**src/rtl/alarm_set_controller.sv**
```systemverilog
// Alarm time editor: key edge detect, field select, up-key auto-repeat,
// and alarm match/ring timing.
module alarm_set_controller #(
    parameter int HOLD_CYCLES   = 50_000_000,
    parameter int REPEAT_CYCLES = 10_000_000,
    parameter int RING_SECS     = 60,
    parameter int RST_HOUR      = 6
) (
    input  logic       clk,
    input  logic       reset,
    input  logic       tick_1hz,
    input  logic       edit_en,
    input  logic       alarm_en,
    input  logic       left_key,
    input  logic       right_key,
    input  logic       up_key,
    input  logic [4:0] cur_hour,
    input  logic [5:0] cur_min,
    input  logic [5:0] cur_sec,
    output logic [4:0] alarm_hour,
    output logic [5:0] alarm_min,
    output logic [5:0] alarm_sec,
    output logic [1:0] field,
    output logic       ringing
);
    localparam int MAXC = (HOLD_CYCLES > REPEAT_CYCLES) ? HOLD_CYCLES : REPEAT_CYCLES;
    localparam int CW   = $clog2(MAXC + 1);
    localparam int RW   = $clog2(RING_SECS + 1);

    typedef enum logic [1:0] {
        F_SEC  = 2'd0,
        F_MIN  = 2'd1,
        F_HOUR = 2'd2
    } field_e;

    field_e          field_q, field_d;
    logic [4:0]      hour_q, hour_d;
    logic [5:0]      min_q, min_d;
    logic [5:0]      sec_q, sec_d;
    logic            left_q, right_q, up_q;
    logic            rpt_on_q, rpt_on_d;
    logic            rpt_ph_q, rpt_ph_d;
    logic [CW-1:0]   rpt_cnt_q, rpt_cnt_d;
    logic            match_q;
    logic            ringing_q, ringing_d;
    logic [RW-1:0]   ring_cnt_q, ring_cnt_d;

    logic            left_e, right_e, up_e, any_e;
    logic            field_chg, rpt_hit, rpt_fire, inc;
    logic            match, ring_set, ring_clr;
    logic [RW-1:0]   ring_nxt;

    always_comb begin
        left_e  = left_key & ~left_q;
        right_e = right_key & ~right_q;
        up_e    = up_key & ~up_q;
        any_e   = left_e | right_e | up_e;

        field_d = field_q;
        if (edit_en && left_e && !right_e) begin
            unique case (field_q)
                F_SEC:   field_d = F_MIN;
                default: field_d = F_HOUR;
            endcase
        end else if (edit_en && right_e && !left_e) begin
            unique case (field_q)
                F_HOUR:  field_d = F_MIN;
                default: field_d = F_SEC;
            endcase
        end
        field_chg = (field_d != field_q);

        // Phase 0 waits out the initial hold, phase 1 paces the repeats
        rpt_hit  = rpt_ph_q ? (rpt_cnt_q == CW'(REPEAT_CYCLES))
                            : (rpt_cnt_q == CW'(HOLD_CYCLES));
        rpt_fire = rpt_on_q & up_key & edit_en & ~field_chg & rpt_hit;
        inc      = edit_en & (up_e | rpt_fire);

        rpt_on_d  = 1'b0;
        rpt_ph_d  = 1'b0;
        rpt_cnt_d = '0;
        if (edit_en && up_key && !field_chg) begin
            if (up_e) begin
                rpt_on_d  = 1'b1;
                rpt_cnt_d = CW'(1);
            end else if (rpt_on_q) begin
                rpt_on_d = 1'b1;
                if (rpt_hit) begin
                    rpt_ph_d  = 1'b1;
                    rpt_cnt_d = CW'(1);
                end else begin
                    rpt_ph_d  = rpt_ph_q;
                    rpt_cnt_d = rpt_cnt_q + CW'(1);
                end
            end
        end

        // Increment targets the field held before any same-cycle move
        hour_d = hour_q;
        min_d  = min_q;
        sec_d  = sec_q;
        if (inc) begin
            unique case (field_q)
                F_HOUR:  hour_d = (hour_q == 5'd23) ? 5'd0 : hour_q + 5'd1;
                F_MIN:   min_d  = (min_q == 6'd59) ? 6'd0 : min_q + 6'd1;
                default: sec_d  = (sec_q == 6'd59) ? 6'd0 : sec_q + 6'd1;
            endcase
        end

        match    = (cur_hour == hour_q) && (cur_min == min_q) && (cur_sec == sec_q);
        ring_nxt = ring_cnt_q + RW'(1);
        ring_set = match & ~match_q & alarm_en & ~edit_en;
        ring_clr = any_e | ~alarm_en | edit_en |
                   (ringing_q & tick_1hz & (ring_nxt == RW'(RING_SECS)));

        ringing_d  = ring_clr ? 1'b0 : (ring_set | ringing_q);
        ring_cnt_d = ring_cnt_q;
        if (!ringing_d)
            ring_cnt_d = '0;
        else if (ringing_q && tick_1hz)
            ring_cnt_d = ring_nxt;
    end

    always_ff @(posedge clk or negedge reset) begin
        if (!reset) begin
            field_q    <= F_SEC;
            hour_q     <= 5'(RST_HOUR);
            min_q      <= '0;
            sec_q      <= '0;
            left_q     <= 1'b0;
            right_q    <= 1'b0;
            up_q       <= 1'b0;
            rpt_on_q   <= 1'b0;
            rpt_ph_q   <= 1'b0;
            rpt_cnt_q  <= '0;
            match_q    <= 1'b0;
            ringing_q  <= 1'b0;
            ring_cnt_q <= '0;
        end else begin
            field_q    <= field_d;
            hour_q     <= hour_d;
            min_q      <= min_d;
            sec_q      <= sec_d;
            left_q     <= left_key;
            right_q    <= right_key;
            up_q       <= up_key;
            rpt_on_q   <= rpt_on_d;
            rpt_ph_q   <= rpt_ph_d;
            rpt_cnt_q  <= rpt_cnt_d;
            match_q    <= match;
            ringing_q  <= ringing_d;
            ring_cnt_q <= ring_cnt_d;
        end
    end

    assign alarm_hour = hour_q;
    assign alarm_min  = min_q;
    assign alarm_sec  = sec_q;
    assign field      = field_q;
    assign ringing    = ringing_q;

endmodule

```
**config.mk**
```make
export PLATFORM = ihp-sg13g2
export DESIGN_NAME = alarm_set_controller
export DESIGN_NICKNAME = d
export VERILOG_FILES = /design/src/rtl/alarm_set_controller.sv
export SDC_FILE = /design/constraint.sdc
export NUM_CORES = 1
export LEC_CHECK = 0
export ABC_AREA = 1
export BUFFER_PORTS_ARGS = -buffer_cell sg13g2_buf_2
export CAP_MARGIN = 20
export CELL_PAD_IN_SITES_DETAIL_PLACEMENT = 0
export CELL_PAD_IN_SITES_GLOBAL_PLACEMENT = 1
export CORE_MARGIN = 18
export CORE_UTILIZATION = 50
export CTS_BUF_LIST = sg13g2_buf_4
export DETAILED_ROUTE_END_ITERATION = 10
export HOLD_SLACK_MARGIN = 0.1
export MAX_ROUTING_LAYER = Metal4
export PLACE_DENSITY_LB_ADDON = 0.12
export SLEW_MARGIN = 25
export SYNTH_ARGS = -nofsm -noshare
export SYNTH_HDL_FRONTEND = slang
export SYNTH_SLANG_ARGS = --single-unit
```
**constraint.sdc**
```tcl
create_clock -name clk -period 5 [get_ports clk]
set_input_delay 0.25 -clock clk [delete_from_list [all_inputs] [get_ports clk]]
set_output_delay 0.25 -clock clk [all_outputs]
set_load 0.01 [all_outputs]
```
# --- Word level (Yosys, flattened, before mapping) ---
# Index checks and enable logic that the tools add are counted.
totals:
  output_inout_bits: 20
  in_bits: 25
  reg_bits: 58
  elab_cells: 99
op_classes:
  n_eq_ne: 14
  n_reduce_logical: 17
  n_bitwise: 28
  muxes: 22
  add_sub_neg: 5
ops:
  columns: ["operator", "count"]
  rows:
  - ["2-to-1 mux 26 bit", 4]
  - ["adder 26 x 1 -> 26 bit, second input constant", 1]
  - ["== test 26 x 24 -> 1 bit, second input constant", 1]
  - ["== test 26 bit, second input constant", 1]
  - ["2-to-1 mux 6 bit", 4]
  - ["adder 6 x 1 -> 6 bit, second input constant", 3]
  - ["== test 6 bit, second input constant", 3]
  - ["bitwise AND 1 bit", 13]
  - ["== test 6 bit", 2]
  - ["2-to-1 mux 1 bit", 10]
  - ["logical AND 1 bit", 9]
  - ["inverter 1 bit", 8]
  - ["OR 1 bit", 7]
  - ["2-to-1 mux 2 bit", 3]
  - ["AND reduction 2 bit", 3]
  - ["adder 5 x 1 -> 5 bit, second input constant", 1]
  - ["== test 5 bit", 1]
  - ["== test 5 bit, second input constant", 1]
  - ["2-to-1 mux 5 bit", 1]
  - ["inequality test 4 bit, second input constant", 1]
  - ["zero test 1 bit", 3]
  - ["== test 2 x 1 -> 1 bit, second input constant", 1]
  - ["== test 2 bit, second input constant", 1]
  - ["zero test 2 bit", 1]
  - ["3 further kinds", 3]

# --- Logic depth before layout (Yosys ltp) ---
# Gate-level depths: netlist (run 1).
depth:
  depth_word: 13
  depth_mapped: 14
  ltp_nobuf: 14

# --- Worst setup path after synthesis (run 1) ---
# OpenSTA, ideal clock, no wires.
synth_timing:
  path_type: "register to register"
  from: "register rpt_cnt_q[2]"
  to: "register rpt_cnt_q[25]"
  setup_time_ns: 0.119
  t_arrival_ns: 1.552
  stages_incl_launch_ff: 12
  setup_slack_ns: 3.329
  n_path_buf: 0
  cell_sequence: "dfrbpq_1 -> inv_8 -> nor3_2 -> nand4_1 -> nor3_2 -> nand4_1 -> nor3_2 -> nand3_1 -> nor3_2 -> nand2_2 -> nand2_2 -> nor2b_2"
synth_between:
  elab_chain_len: 6
synth_lines:
  columns: ["item", "line", "rtl"]
  rows:
  - ["start, declared", "43", "logic [CW-1:0] rpt_cnt_q, rpt_cnt_d;"]
  - ["start signal, assigned", "149", "rpt_cnt_q <= rpt_cnt_d;"]
  - ["branches (longest 2 deep; another with adder 26 x 1 -> 26 bit)", null, null]
  - ["2-to-1 mux 26 bit (*)", "88", "if (rpt_hit) begin"]
  - ["2-to-1 mux 26 bit (*)", "86", "end else if (rpt_on_q) begin"]
  - ["2-to-1 mux 26 bit (*)", "83", "if (up_e) begin"]
  - ["2-to-1 mux 26 bit (*)", "82", "if (edit_en && up_key && !field_chg) begin"]
  - ["via rpt_cnt_d[25]", "43", null]
# Mark *: on every way through the listed nets, which the timed path passes.
# A chain may end at the register's enable or synchronous reset.

# --- Worst setup path in the final report (run 1) ---
layout_timing:
  from: "input port right_key"
  to: "register rpt_cnt_q[23]"
layout_between:
  elab_chain_len: 9
layout_lines:
  columns: ["item", "line", "rtl"]
  rows:
  - ["start, declared", "15", "input logic right_key,"]
  - ["bitwise AND 1 bit (*)", "55", "right_e = right_key & ~right_q;"]
  - ["logical AND 1 bit (2 in a row)", "65", "end else if (edit_en && right_e && !left_e) begin"]
  - ["2-to-1 mux 2 bit", "65", null]
  - ["2-to-1 mux 2 bit (*)", "60", "if (edit_en && left_e && !right_e) begin"]
  - ["via field_d[0]", "36", "field_e field_q, field_d;"]
  - ["inequality test 2 bit (*)", "71", "field_chg = (field_d != field_q);"]
  - ["zero test 1 bit (*)", "82", null]
  - ["logical AND 1 bit (*)", "82", null]
  - ["2-to-1 mux 26 bit (*)", "82", null]
  - ["via rpt_cnt_d[23]", "43", null]
# Mark *: on every way through the listed nets, which the timed path passes. The rest lies on a longest branch.

==> impl_metrics.yaml, run 1 <==
status:
  status: "finished, violations left"
  violations: "max-fanout violations"
min_path:
  hp-class: "input pin to register"
  whs_path_depth: 3
clocking:
  htree_levels: 4
  clockBufferDepth: 2
  root_buffer: "buf_4"
  cts_setup_buffers: 0
  cts_buffers: 17
  clk_latency_ns: 0.28
  clock-sinks: 58
  cts_tree: "done"
  clkTransAtPathRegs_ns: 0.04
floorplan:
  die_h_um: 143
  core_area_um2: 11300
  fp.dieW_um: 143
  dieArea_um2: 20500
  rows: 28
  start_util_pct: 50.8
  num_io_pins: 45
  taps: 0
power_and_ir_drop:
  p_leak_nw: 317
  internal-power_mw: 0.918
  p_comb_share_pct: 17.0
  swShare_pct: 22.4
  power_frac_clock_pct: 19.8
  vdd_ir_drop_max_uv: 2560
  power_density_nw_per_um2: 182
  total_power_mw: 1.18
  p_switching_mw: 0.265
  p_seq_share_pct: 63.2
setup_path:
  critPathKind: "input pin to register"
  reg2reg_depth: 11
  critical_path_buf_inv_count: 5
  crit_cells: 14
  slowest_stage: "dlygate4sd3_1"
  critical_path_arrival_ns: 2.30
  required_ns: 5.15
  end_kind: "register"
  worstPathMaxFanout: 7
  critical-path-top-delay-family: "simple AND/OR/NAND/NOR gates"
  crit_chain: "dlygate4sd3_1, buf_2, inv_1, nor2_1, nor2b_1, nand2b_1, a22oi_1, xnor2_1, nor2_1, nand3_1, nor2b_1, inv_1, buf_1, nor3_1"
  cpPeakStageDelay_ns: 0.35
  setup.worst_path.start_class: "input pin"
synthesis:
  avgSynthCellArea_um2: 14.6
  synthDistinctLibCells: 24
  yosysTopAreaCell: "dfrbpq_1"
  synth_area_um2: 5730
  syn_nets: 417
  ys_seq_elements: 58
  ys_top_cells_by_area: "dfrbpq_1 (50%), nor2_1 (6.7%), nand2_1 (6.5%)"
  synth_seq_area_share_pct: 49.6
  synth_flop_cell: "dfrbpq_1"
  netlist.area_leader.share_pct: 49.6
  syn_inst: 392
  yosys_warnings: 1
timing:
  maxSlewViolCount: 0
  holdWs_ns: 0.206
  rsz0062_at_grt: "false"
  drv_fanout: 1
  post-route-period-util_pct: 43.0
  finClkSkew_ns: 0.00460
  fmax_mhz: 466
  setup_violations: 0
  tns_ns: 0
  hold_viol: 0
  worst_pin_slew_ns: 0.293
  slew_headroom_pct: 88.3
  post-route-min-period_ns: 2.15
grt:
  grt_first_pass_wirelength_mm: 16.5
  grt_max_degree: 17
  grt_overflow_total: 0
  grt_pass1_vias: 2851
  grt_use_total_pct: 10.0
  antenna_found_initial: 0
flow_run:
  cap_violations: 0
placement:
  gp_congestion: 0.662
  portBuffers: 44
  hpwl_mm: 7.77
drt:
  dr.pass1.iters: 4
  routed_via_density: 5.86
  routed_wl_mm: 9.81
  drc: 0
  via_count: 2756
  ant_nets: 0
  first_iter_violations: 124
  avgRoutedWirePerCell_um: 20.9
layout:
  num-fill-cells: 659
  antennaDiodeCount: 0
  final_nets: 491
  layout-drive-gt1-share_pct: 14.9
  syn2layout_area_growth_pct: 13.7
-- synth_stat cells (7+ instances only) --
| master | number |
|---|---|
| nand2_1 | 51 |
| inv_1 | 57 |
| dfrbpq_1 | 58 |
| nand3_1 | 11 |
| nand2b_1 | 7 |
| nor2_1 | 53 |
| xor2_1 | 8 |
| o21ai_1 | 24 |
| nor3_1 | 36 |
| nor4_1 | 7 |
| xnor2_1 | 18 |
| a21oi_1 | 16 |
| nor2b_1 | 9 |
| nand4_1 | 10 |
-- flip-flops by register name, summed over array words and instances, names as in the netlist --
name and count:
rpt_cnt_q 26, left_q 1, field 2, rpt_ph_q 1
alarm_min 6, ringing 1, rpt_on_q 1, match_q 1
right_q 1, up_q 1, alarm_sec 6, alarm_hour 5
ring_cnt_q 6
-- cell usage in the layout (no fill, tap or decap), types with 7 or more instances in the layout --
master,Yosys,layout
buf_4,0,17
buf_2,0,44
nor3_1,36,36
dfrbpq_1,58,58
buf_1,5,13
a21oi_1,16,16
xor2_1,8,8
xnor2_1,18,18
o21ai_1,24,24
nor2_1,53,53
nand2b_1,7,7
nand2_1,51,51
nor2b_1,9,9
nand3_1,11,11
nor4_1,7,7
nand4_1,10,10
inv_1,57,63
-- worst min-delay path: cells and delay by family --
kind / cells / cell delay [ns]
compound gates: 1 / 0.09
buf+inv: 1 / 0.07
simple gates: 1 / 0.04
-- kinds of logic after synthesis --
group / synth area share, %
AO/OA/AOI/OAI: 7.73
XOR/XNOR: 6.59
buffers and inverters: 6.37
flip-flops: 49.6
AND/OR/NAND/NOR: 29.7
-- path summary, 6_finish.rpt --
kind / startpoint / end / slack (ns)
worst min-delay path: cur_min[4] / match_q / 0.21
worst max-delay path: right_key / rpt_cnt_q[23] / 2.85
worst min register to register: rpt_cnt_q[15] / rpt_cnt_q[15] / 0.30
min in group asynchronous: reset / alarm_min[2] / 0.22
worst max register to register: rpt_cnt_q[2] / rpt_cnt_q[25] / 3.05
max in group asynchronous: reset / ring_cnt_q[1] / 4.02
-- timing repair --
| item | CTS | global route |
|---|---|---|
| hold endpoints to repair | 3 | 0 |
| hold buffers | 3 | 0 |
| setup endpoints to repair | 0 | 0 |
| gates resized for setup | 0 | 0 |
-- layer usage --
metal | wire length (µm) | GRT usage (%)
Metal2 | 5410 | 18.6
Metal5 | 0 | -
Metal3 | 4290 | 11.1
Metal4 | 103 | 0
-- stage by stage --
stage	area, µm²	utilization, %	std cells	setup WS [ns]
finish	6510	57.7	470	2.85
global route	6510	57.7	470	2.62
CTS	6510	57.7	470	2.87
detailed placement	6180	54.8	444	2.93
global placement	6180	54.8	444	3.04
floorplan	5730	-	392	3.33
-- cell type report --
type,instances,area [µm²],share of cell area (%)
inverters,58,328,5.04
repair buffers,60,543,8.33
clock inverters,6,32.7,0.502
flip-flops and latches,58,2840,43.6
multi-input cells,271,2520,38.7
clock buffers,17,247,3.79
-- power groups by stage --
stage	clock network (mW)	logic (mW)	registers (mW)
final	0.234	0.202	0.747
after global routing	0.265	0.226	0.756
after CTS	0.242	0.205	0.748
after detailed placement	0	0.204	0.755
after global placement	0	0.199	0.755
after floorplan	0	0.120	0.749
(Power assumes the default switching activity.)
==> run 2: changes to the inputs <==
Settings changed: CORE_UTILIZATION 50 to 46.
Clock period 5 ns to 2 ns, I/O delays scaled along.
==> run 2 against run 1 <==
- the run still ends with max-fanout violations unresolved
- wire length rose by 8.1%
- critical path type is now register to register
- total power rose to 2.5 times the previous value
- cell count rose by 3.4%
- highest routed layer unchanged
- clock-buffer cell count did not move
- non-clock buffer count rose by 16
- sequential power rose by 150%
- critical path depth fell by 1
- combinational power rose to 2.6 times the previous value
==> impl_metrics.yaml, run 2 (same netlist as run 1, synthesis figures left out) <==
status:
  status: "finished, violations left"
  violations: "max-fanout violations"
floorplan:
  fp.dieW_um: 148
  dieArea_um2: 21800
  rows: 29
  core_area_um2: 12200
  num_io_pins: 45
  die_h_um: 148
  taps: 0
  start_util_pct: 47.1
drt:
  drc: 0
  dr.pass1.iters: 4
  routed_via_density: 5.73
  ant_nets: 0
  routed_wl_mm: 10.6
  via_count: 2786
  wl_metal2_mm: 5.60
  first_iter_violations: 156
  wl_metal3_mm: 4.90
  avgRoutedWirePerCell_um: 21.8
  routed-wl-metal4_um: 96
layout:
  layout-drive-gt1-share_pct: 15.8
  largest-register: "rpt_cnt_q"
  antennaDiodeCount: 0
  fin_area_um2: 6720
  num-fill-cells: 735
  final_cell_mix: "inv_1 (63), dfrbpq_1 (58), nor2_1 (53)"
  largest_register_ff_count: 26
  final_common_cell: "inv_1"
  syn2layout_area_growth_pct: 17.3
  final_nets: 507
grt:
  grt_first_pass_wirelength_mm: 17.4
  grt_use_total_pct: 9.89
  grt_overflow_total: 0
  grt_max_degree: 17
  grt_pass1_vias: 2937
  antenna_found_initial: 0
flow_run:
  cap_violations: 0
clocking:
  clock-sinks: 58
  htree_levels: 4
  cts_tree: "done"
  clockBufferDepth: 2
  root_buffer: "buf_4"
  cts_buffers: 17
  clkTransAtPathRegs_ns: 0.04
  clk_latency_ns: 0.28
timing:
  maxSlewViolCount: 0
  post-route-min-period_ns: 1.80
  setup_violations: 0
  worst_pin_slew_ns: 0.238
  hold_viol: 0
  post-route-period-util_pct: 90.0
  fmax_mhz: 555
  holdWs_ns: 0.114
  finClkSkew_ns: 0.00566
  drv_fanout: 1
  slew_headroom_pct: 90.5
power_and_ir_drop:
  vdd_ir_drop_max_uv: 15300
  power_density_nw_per_um2: 446
  p_leak_nw: 361
setup_path:
  reg2reg_from: "rpt_cnt_q[2]"
  end_kind: "register"
  setup.worst_path.start_class: "register"
  cp-startpoint: "rpt_cnt_q[2]"
  reg2reg_depth: 13
  critical_path_arrival_ns: 1.97
  critPathKind: "register to register"
  worstPathMaxFanout: 4
  required_ns: 2.17
placement:
  dpl-instance-area_um2: 6240
  gp_congestion: 0.641
  hpwl_mm: 8.08
  portBuffers: 44
min_path:
  whs_path_depth: 4
  hp-class: "input pin to register"
  hp-start: "tick_1hz"
==> run 2: cell types whose count changed in the layout (fill, tap and decap cells not counted), sizes merged <==
cell	change
buf	+10
dlygate4sd3	+6
==> run 2: final timing paths <==
path / endpoint / slack, ns
max: rpt_cnt_q[25] / 0.20
min: ring_cnt_q[3] / 0.11
min in group asynchronous: rpt_cnt_q[25] / 0.41
max in group asynchronous: rpt_cnt_q[19] / 1.06
max reg2reg: rpt_cnt_q[25] / 0.20
min reg2reg: rpt_cnt_q[15] / 0.30
==> run 2: routing by layer <==
layer	track usage [%]	vias to the layer above	share of wire, %
Metal5	-	-	0
Metal4	0	0	0.91
Metal3	11.9	28	46
Metal2	17.2	1244	53
Metal1	-	1514	-
==> run 2: power by group <==
part / internal, mW / switching [mW] / total [mW]
combinational: 0.253 / 0.281 / 0.535
clock: 0.317 / 0.280 / 0.597
sequential: 1.74 / 0.127 / 1.86
==> run 2: area by class of cell <==
cell class                      instances  area, µm²  area share (%)
Sequential cell                        58       2840            42.3
Clock buffer                           17        247            3.67
Inverter                               58        328            4.89
Multi-Input combinational cell        271       2520            37.5
Clock inverter                          6       32.7           0.486
Timing Repair Buffer                   76        748            11.1
==> run 2: repair_timing <==
item / 4_1_cts / 5_1_grt
setup buffers: 0 / 5
resized for setup: 0 / 0
endpoints found under the hold margin: 10 / 0
setup endpoints to repair: 0 / 11
hold buffers: 9 / 0
==> run 2: per-stage QoR <==
stage	TNS [ns]	setup WS (ns)	utilization (%)	power (mW)	std cells
after floorplan	0	0.329	-	2.17	392
after global placement	0	0.273	51.4	2.40	449
after detailed placement	0	0.206	51.4	2.41	449
after CTS	0	0.159	54.9	3.01	481
after global routing	-0.0117	-0.0117	55.3	3.16	486
final	0	0.199	55.3	3.00	486
==> run 2: worst max-delay path, cell delays in order (launching register included) <==
cell and delay, ns:
dfrbpq_1 0.25, inv_8 0.04, nor3_2 0.15, nand4_1 0.13
buf_2 0.11, nor3_2 0.12, nand4_1 0.14, buf_2 0.11
nor3_2 0.08, nand3_1 0.18, nor3_2 0.17, nand2_2 0.09
nand2_2 0.03, nor2b_2 0.09
==> run 3: changes to the inputs <==
Settings changed: CORE_UTILIZATION 46 to 30.
==> run 3 against run 2 <==
- the run still ends with max-fanout violations unresolved
- sequential share of layout area grew 0.26 points
- flip-flop and latch count unchanged
- clock skew up 0.0036 ns
- worst setup slack improved by 0.021 ns
- design area shrank 0.62%
- register-to-register slack improved by 0.09 ns
- via count is 0.50% lower
- critical endpoint is now alarm_sec[2]
==> impl_metrics.yaml, run 3 (same netlist as run 1, synthesis figures left out) <==
setup_path:
  worstPathMaxFanout: 6
  rr_endpoint: "rpt_cnt_q[23]"
  end_kind: "register"
  reg2reg_from: "rpt_cnt_q[2]"
  critPathKind: "input pin to register"
  crit_end: "alarm_sec[2]"
  rrSetupSlack_ns: 0.29
  setup.worst_path.start_class: "input pin"
  cp-startpoint: "right_key"
  reg2reg_depth: 11
  critical_path_arrival_ns: 1.94
  required_ns: 2.16
layout:
  final_cell_mix: "inv_1 (63), dfrbpq_1 (58), nor2_1 (52)"
  final_nets: 505
  largest_register_ff_count: 26
  layout-drive-gt1-share_pct: 15.7
  instances_no_fill: 484
  antennaDiodeCount: 0
  fin_area_um2: 6680
  syn2layout_area_growth_pct: 16.6
  num-fill-cells: 1264
  final_common_cell: "inv_1"
  post-route-util_pct: 35.6
  largest-register: "rpt_cnt_q"
  multi_input_area_um2: 2530
  regArea_um2: 2840
power_and_ir_drop:
  vdd_ir_drop_max_uv: 10600
  p_comb_share_pct: 17.2
  p_leak_nw: 769
  p_seq_share_pct: 62.5
  power_density_nw_per_um2: 448
  total_power_mw: 2.99
  p_switching_mw: 0.691
  power_frac_clock_pct: 20.3
  swShare_pct: 23.1
  internal-power_mw: 2.30
grt:
  grt_first_pass_wirelength_mm: 18.7
  grt_max_degree: 17
  grt_use_total_pct: 7.47
  grt_overflow_total: 0
  grt_pass1_vias: 3095
  antenna_found_initial: 0
drt:
  first_iter_violations: 105
  avgRoutedWirePerCell_um: 23.1
  ant_nets: 0
  dr.pass1.iters: 4
  routed_via_density: 5.73
  routed_wl_mm: 11.2
  drc: 0
  via_count: 2772
timing:
  drv_fanout: 1
  worst_pin_slew_ns: 0.246
  setup_ws_ns: 0.220
  hold_viol: 0
  tns_ns: 0
  slew_headroom_pct: 90.2
  finClkSkew_ns: 0.00921
  holdWs_ns: 0.115
  fmax_mhz: 562
  maxSlewViolCount: 0
  setup_violations: 0
  post-route-period-util_pct: 89.0
  post-route-min-period_ns: 1.78
floorplan:
  rows: 36
  die_h_um: 174
  taps: 0
  dieArea_um2: 30300
  core_area_um2: 18700
  start_util_pct: 30.5
  fp.dieW_um: 174
  num_io_pins: 45
min_path:
  hp-class: "input pin to register"
placement:
  place_inst: 451
  dpl-instance-area_um2: 6240
  hpwl_mm: 8.71
  portBuffers: 44
  place_ws_ns: 0.190
  gp_congestion: 0.614
flow_run:
  cap_violations: 0
clocking:
  clockBufferDepth: 2
  htree_levels: 4
  root_buffer: "buf_4"
  clock-sinks: 58
  cts_tree: "done"
  clkTransAtPathRegs_ns: 0.05
  clk_latency_ns: 0.29
  cts_buffers: 17
status:
  violations: "max-fanout violations"
  status: "finished, violations left"
## run 3: repair_timing
action / in CTS / in global routing
hold endpoints to repair: 10 / 0
hold buffers: 8 / 0
setup endpoints to repair: 0 / 10
setup buffers: 0 / 2
gates resized for setup: 0 / 3
## run 3: power groups by stage
stage               Clock [mW]  Sequential [mW]  Combinational [mW]
floorplan                    0             1.87               0.300
global placement             0             1.89               0.512
detailed placement           0             1.89               0.510
CTS                      0.636             1.88               0.519
global route             0.685             1.89               0.592
finish                   0.609             1.87               0.514
## run 3: metal layers
layer	global-route usage, %	wire (µm)	up-vias
Metal1	-	-	1513
Metal2	12.6	5660	1234
Metal3	9.22	5390	25
Metal4	0.0595	120	0
Metal5	-	0	-
## run 3: area by class of cell
type | instances | share of cell area (%)
sequential | 58 | 42.6
clock buffer | 17 | 3.70
inverter | 58 | 4.92
timing repair buffer | 74 | 10.4
clock inverter | 6 | 0.489
multi-input combinational | 271 | 37.9
## run 3: worst max-delay path, stage by stage
cell and delay (ns):
dlygate4sd3_1 0.35, buf_2 0.08, inv_1 0.03, nor2_1 0.11, nor2b_2 0.16, nand2b_1 0.08
a22oi_1 0.08, xnor2_1 0.13, nor2_2 0.09, nand2_2 0.07, o21ai_1 0.16, nand3_1 0.13
buf_2 0.14, buf_1 0.13, o21ai_1 0.10
## run 3: worst min path at each step
| stage | start | end | slack (ns) | cells past startpoint |
|---|---|---|---|---|
| after detailed placement | right_key | right_q | 0.20 | 1 |
| after CTS | edit_en | alarm_hour[0] | 0.11 | 3 |
| after floorplan | left_key | left_q | 0.13 | 0 |
| after global placement | left_key | left_q | 0.20 | 1 |
| final | edit_en | alarm_hour[0] | 0.12 | 3 |
| after global routing | edit_en | alarm_hour[0] | 0.13 | 3 |
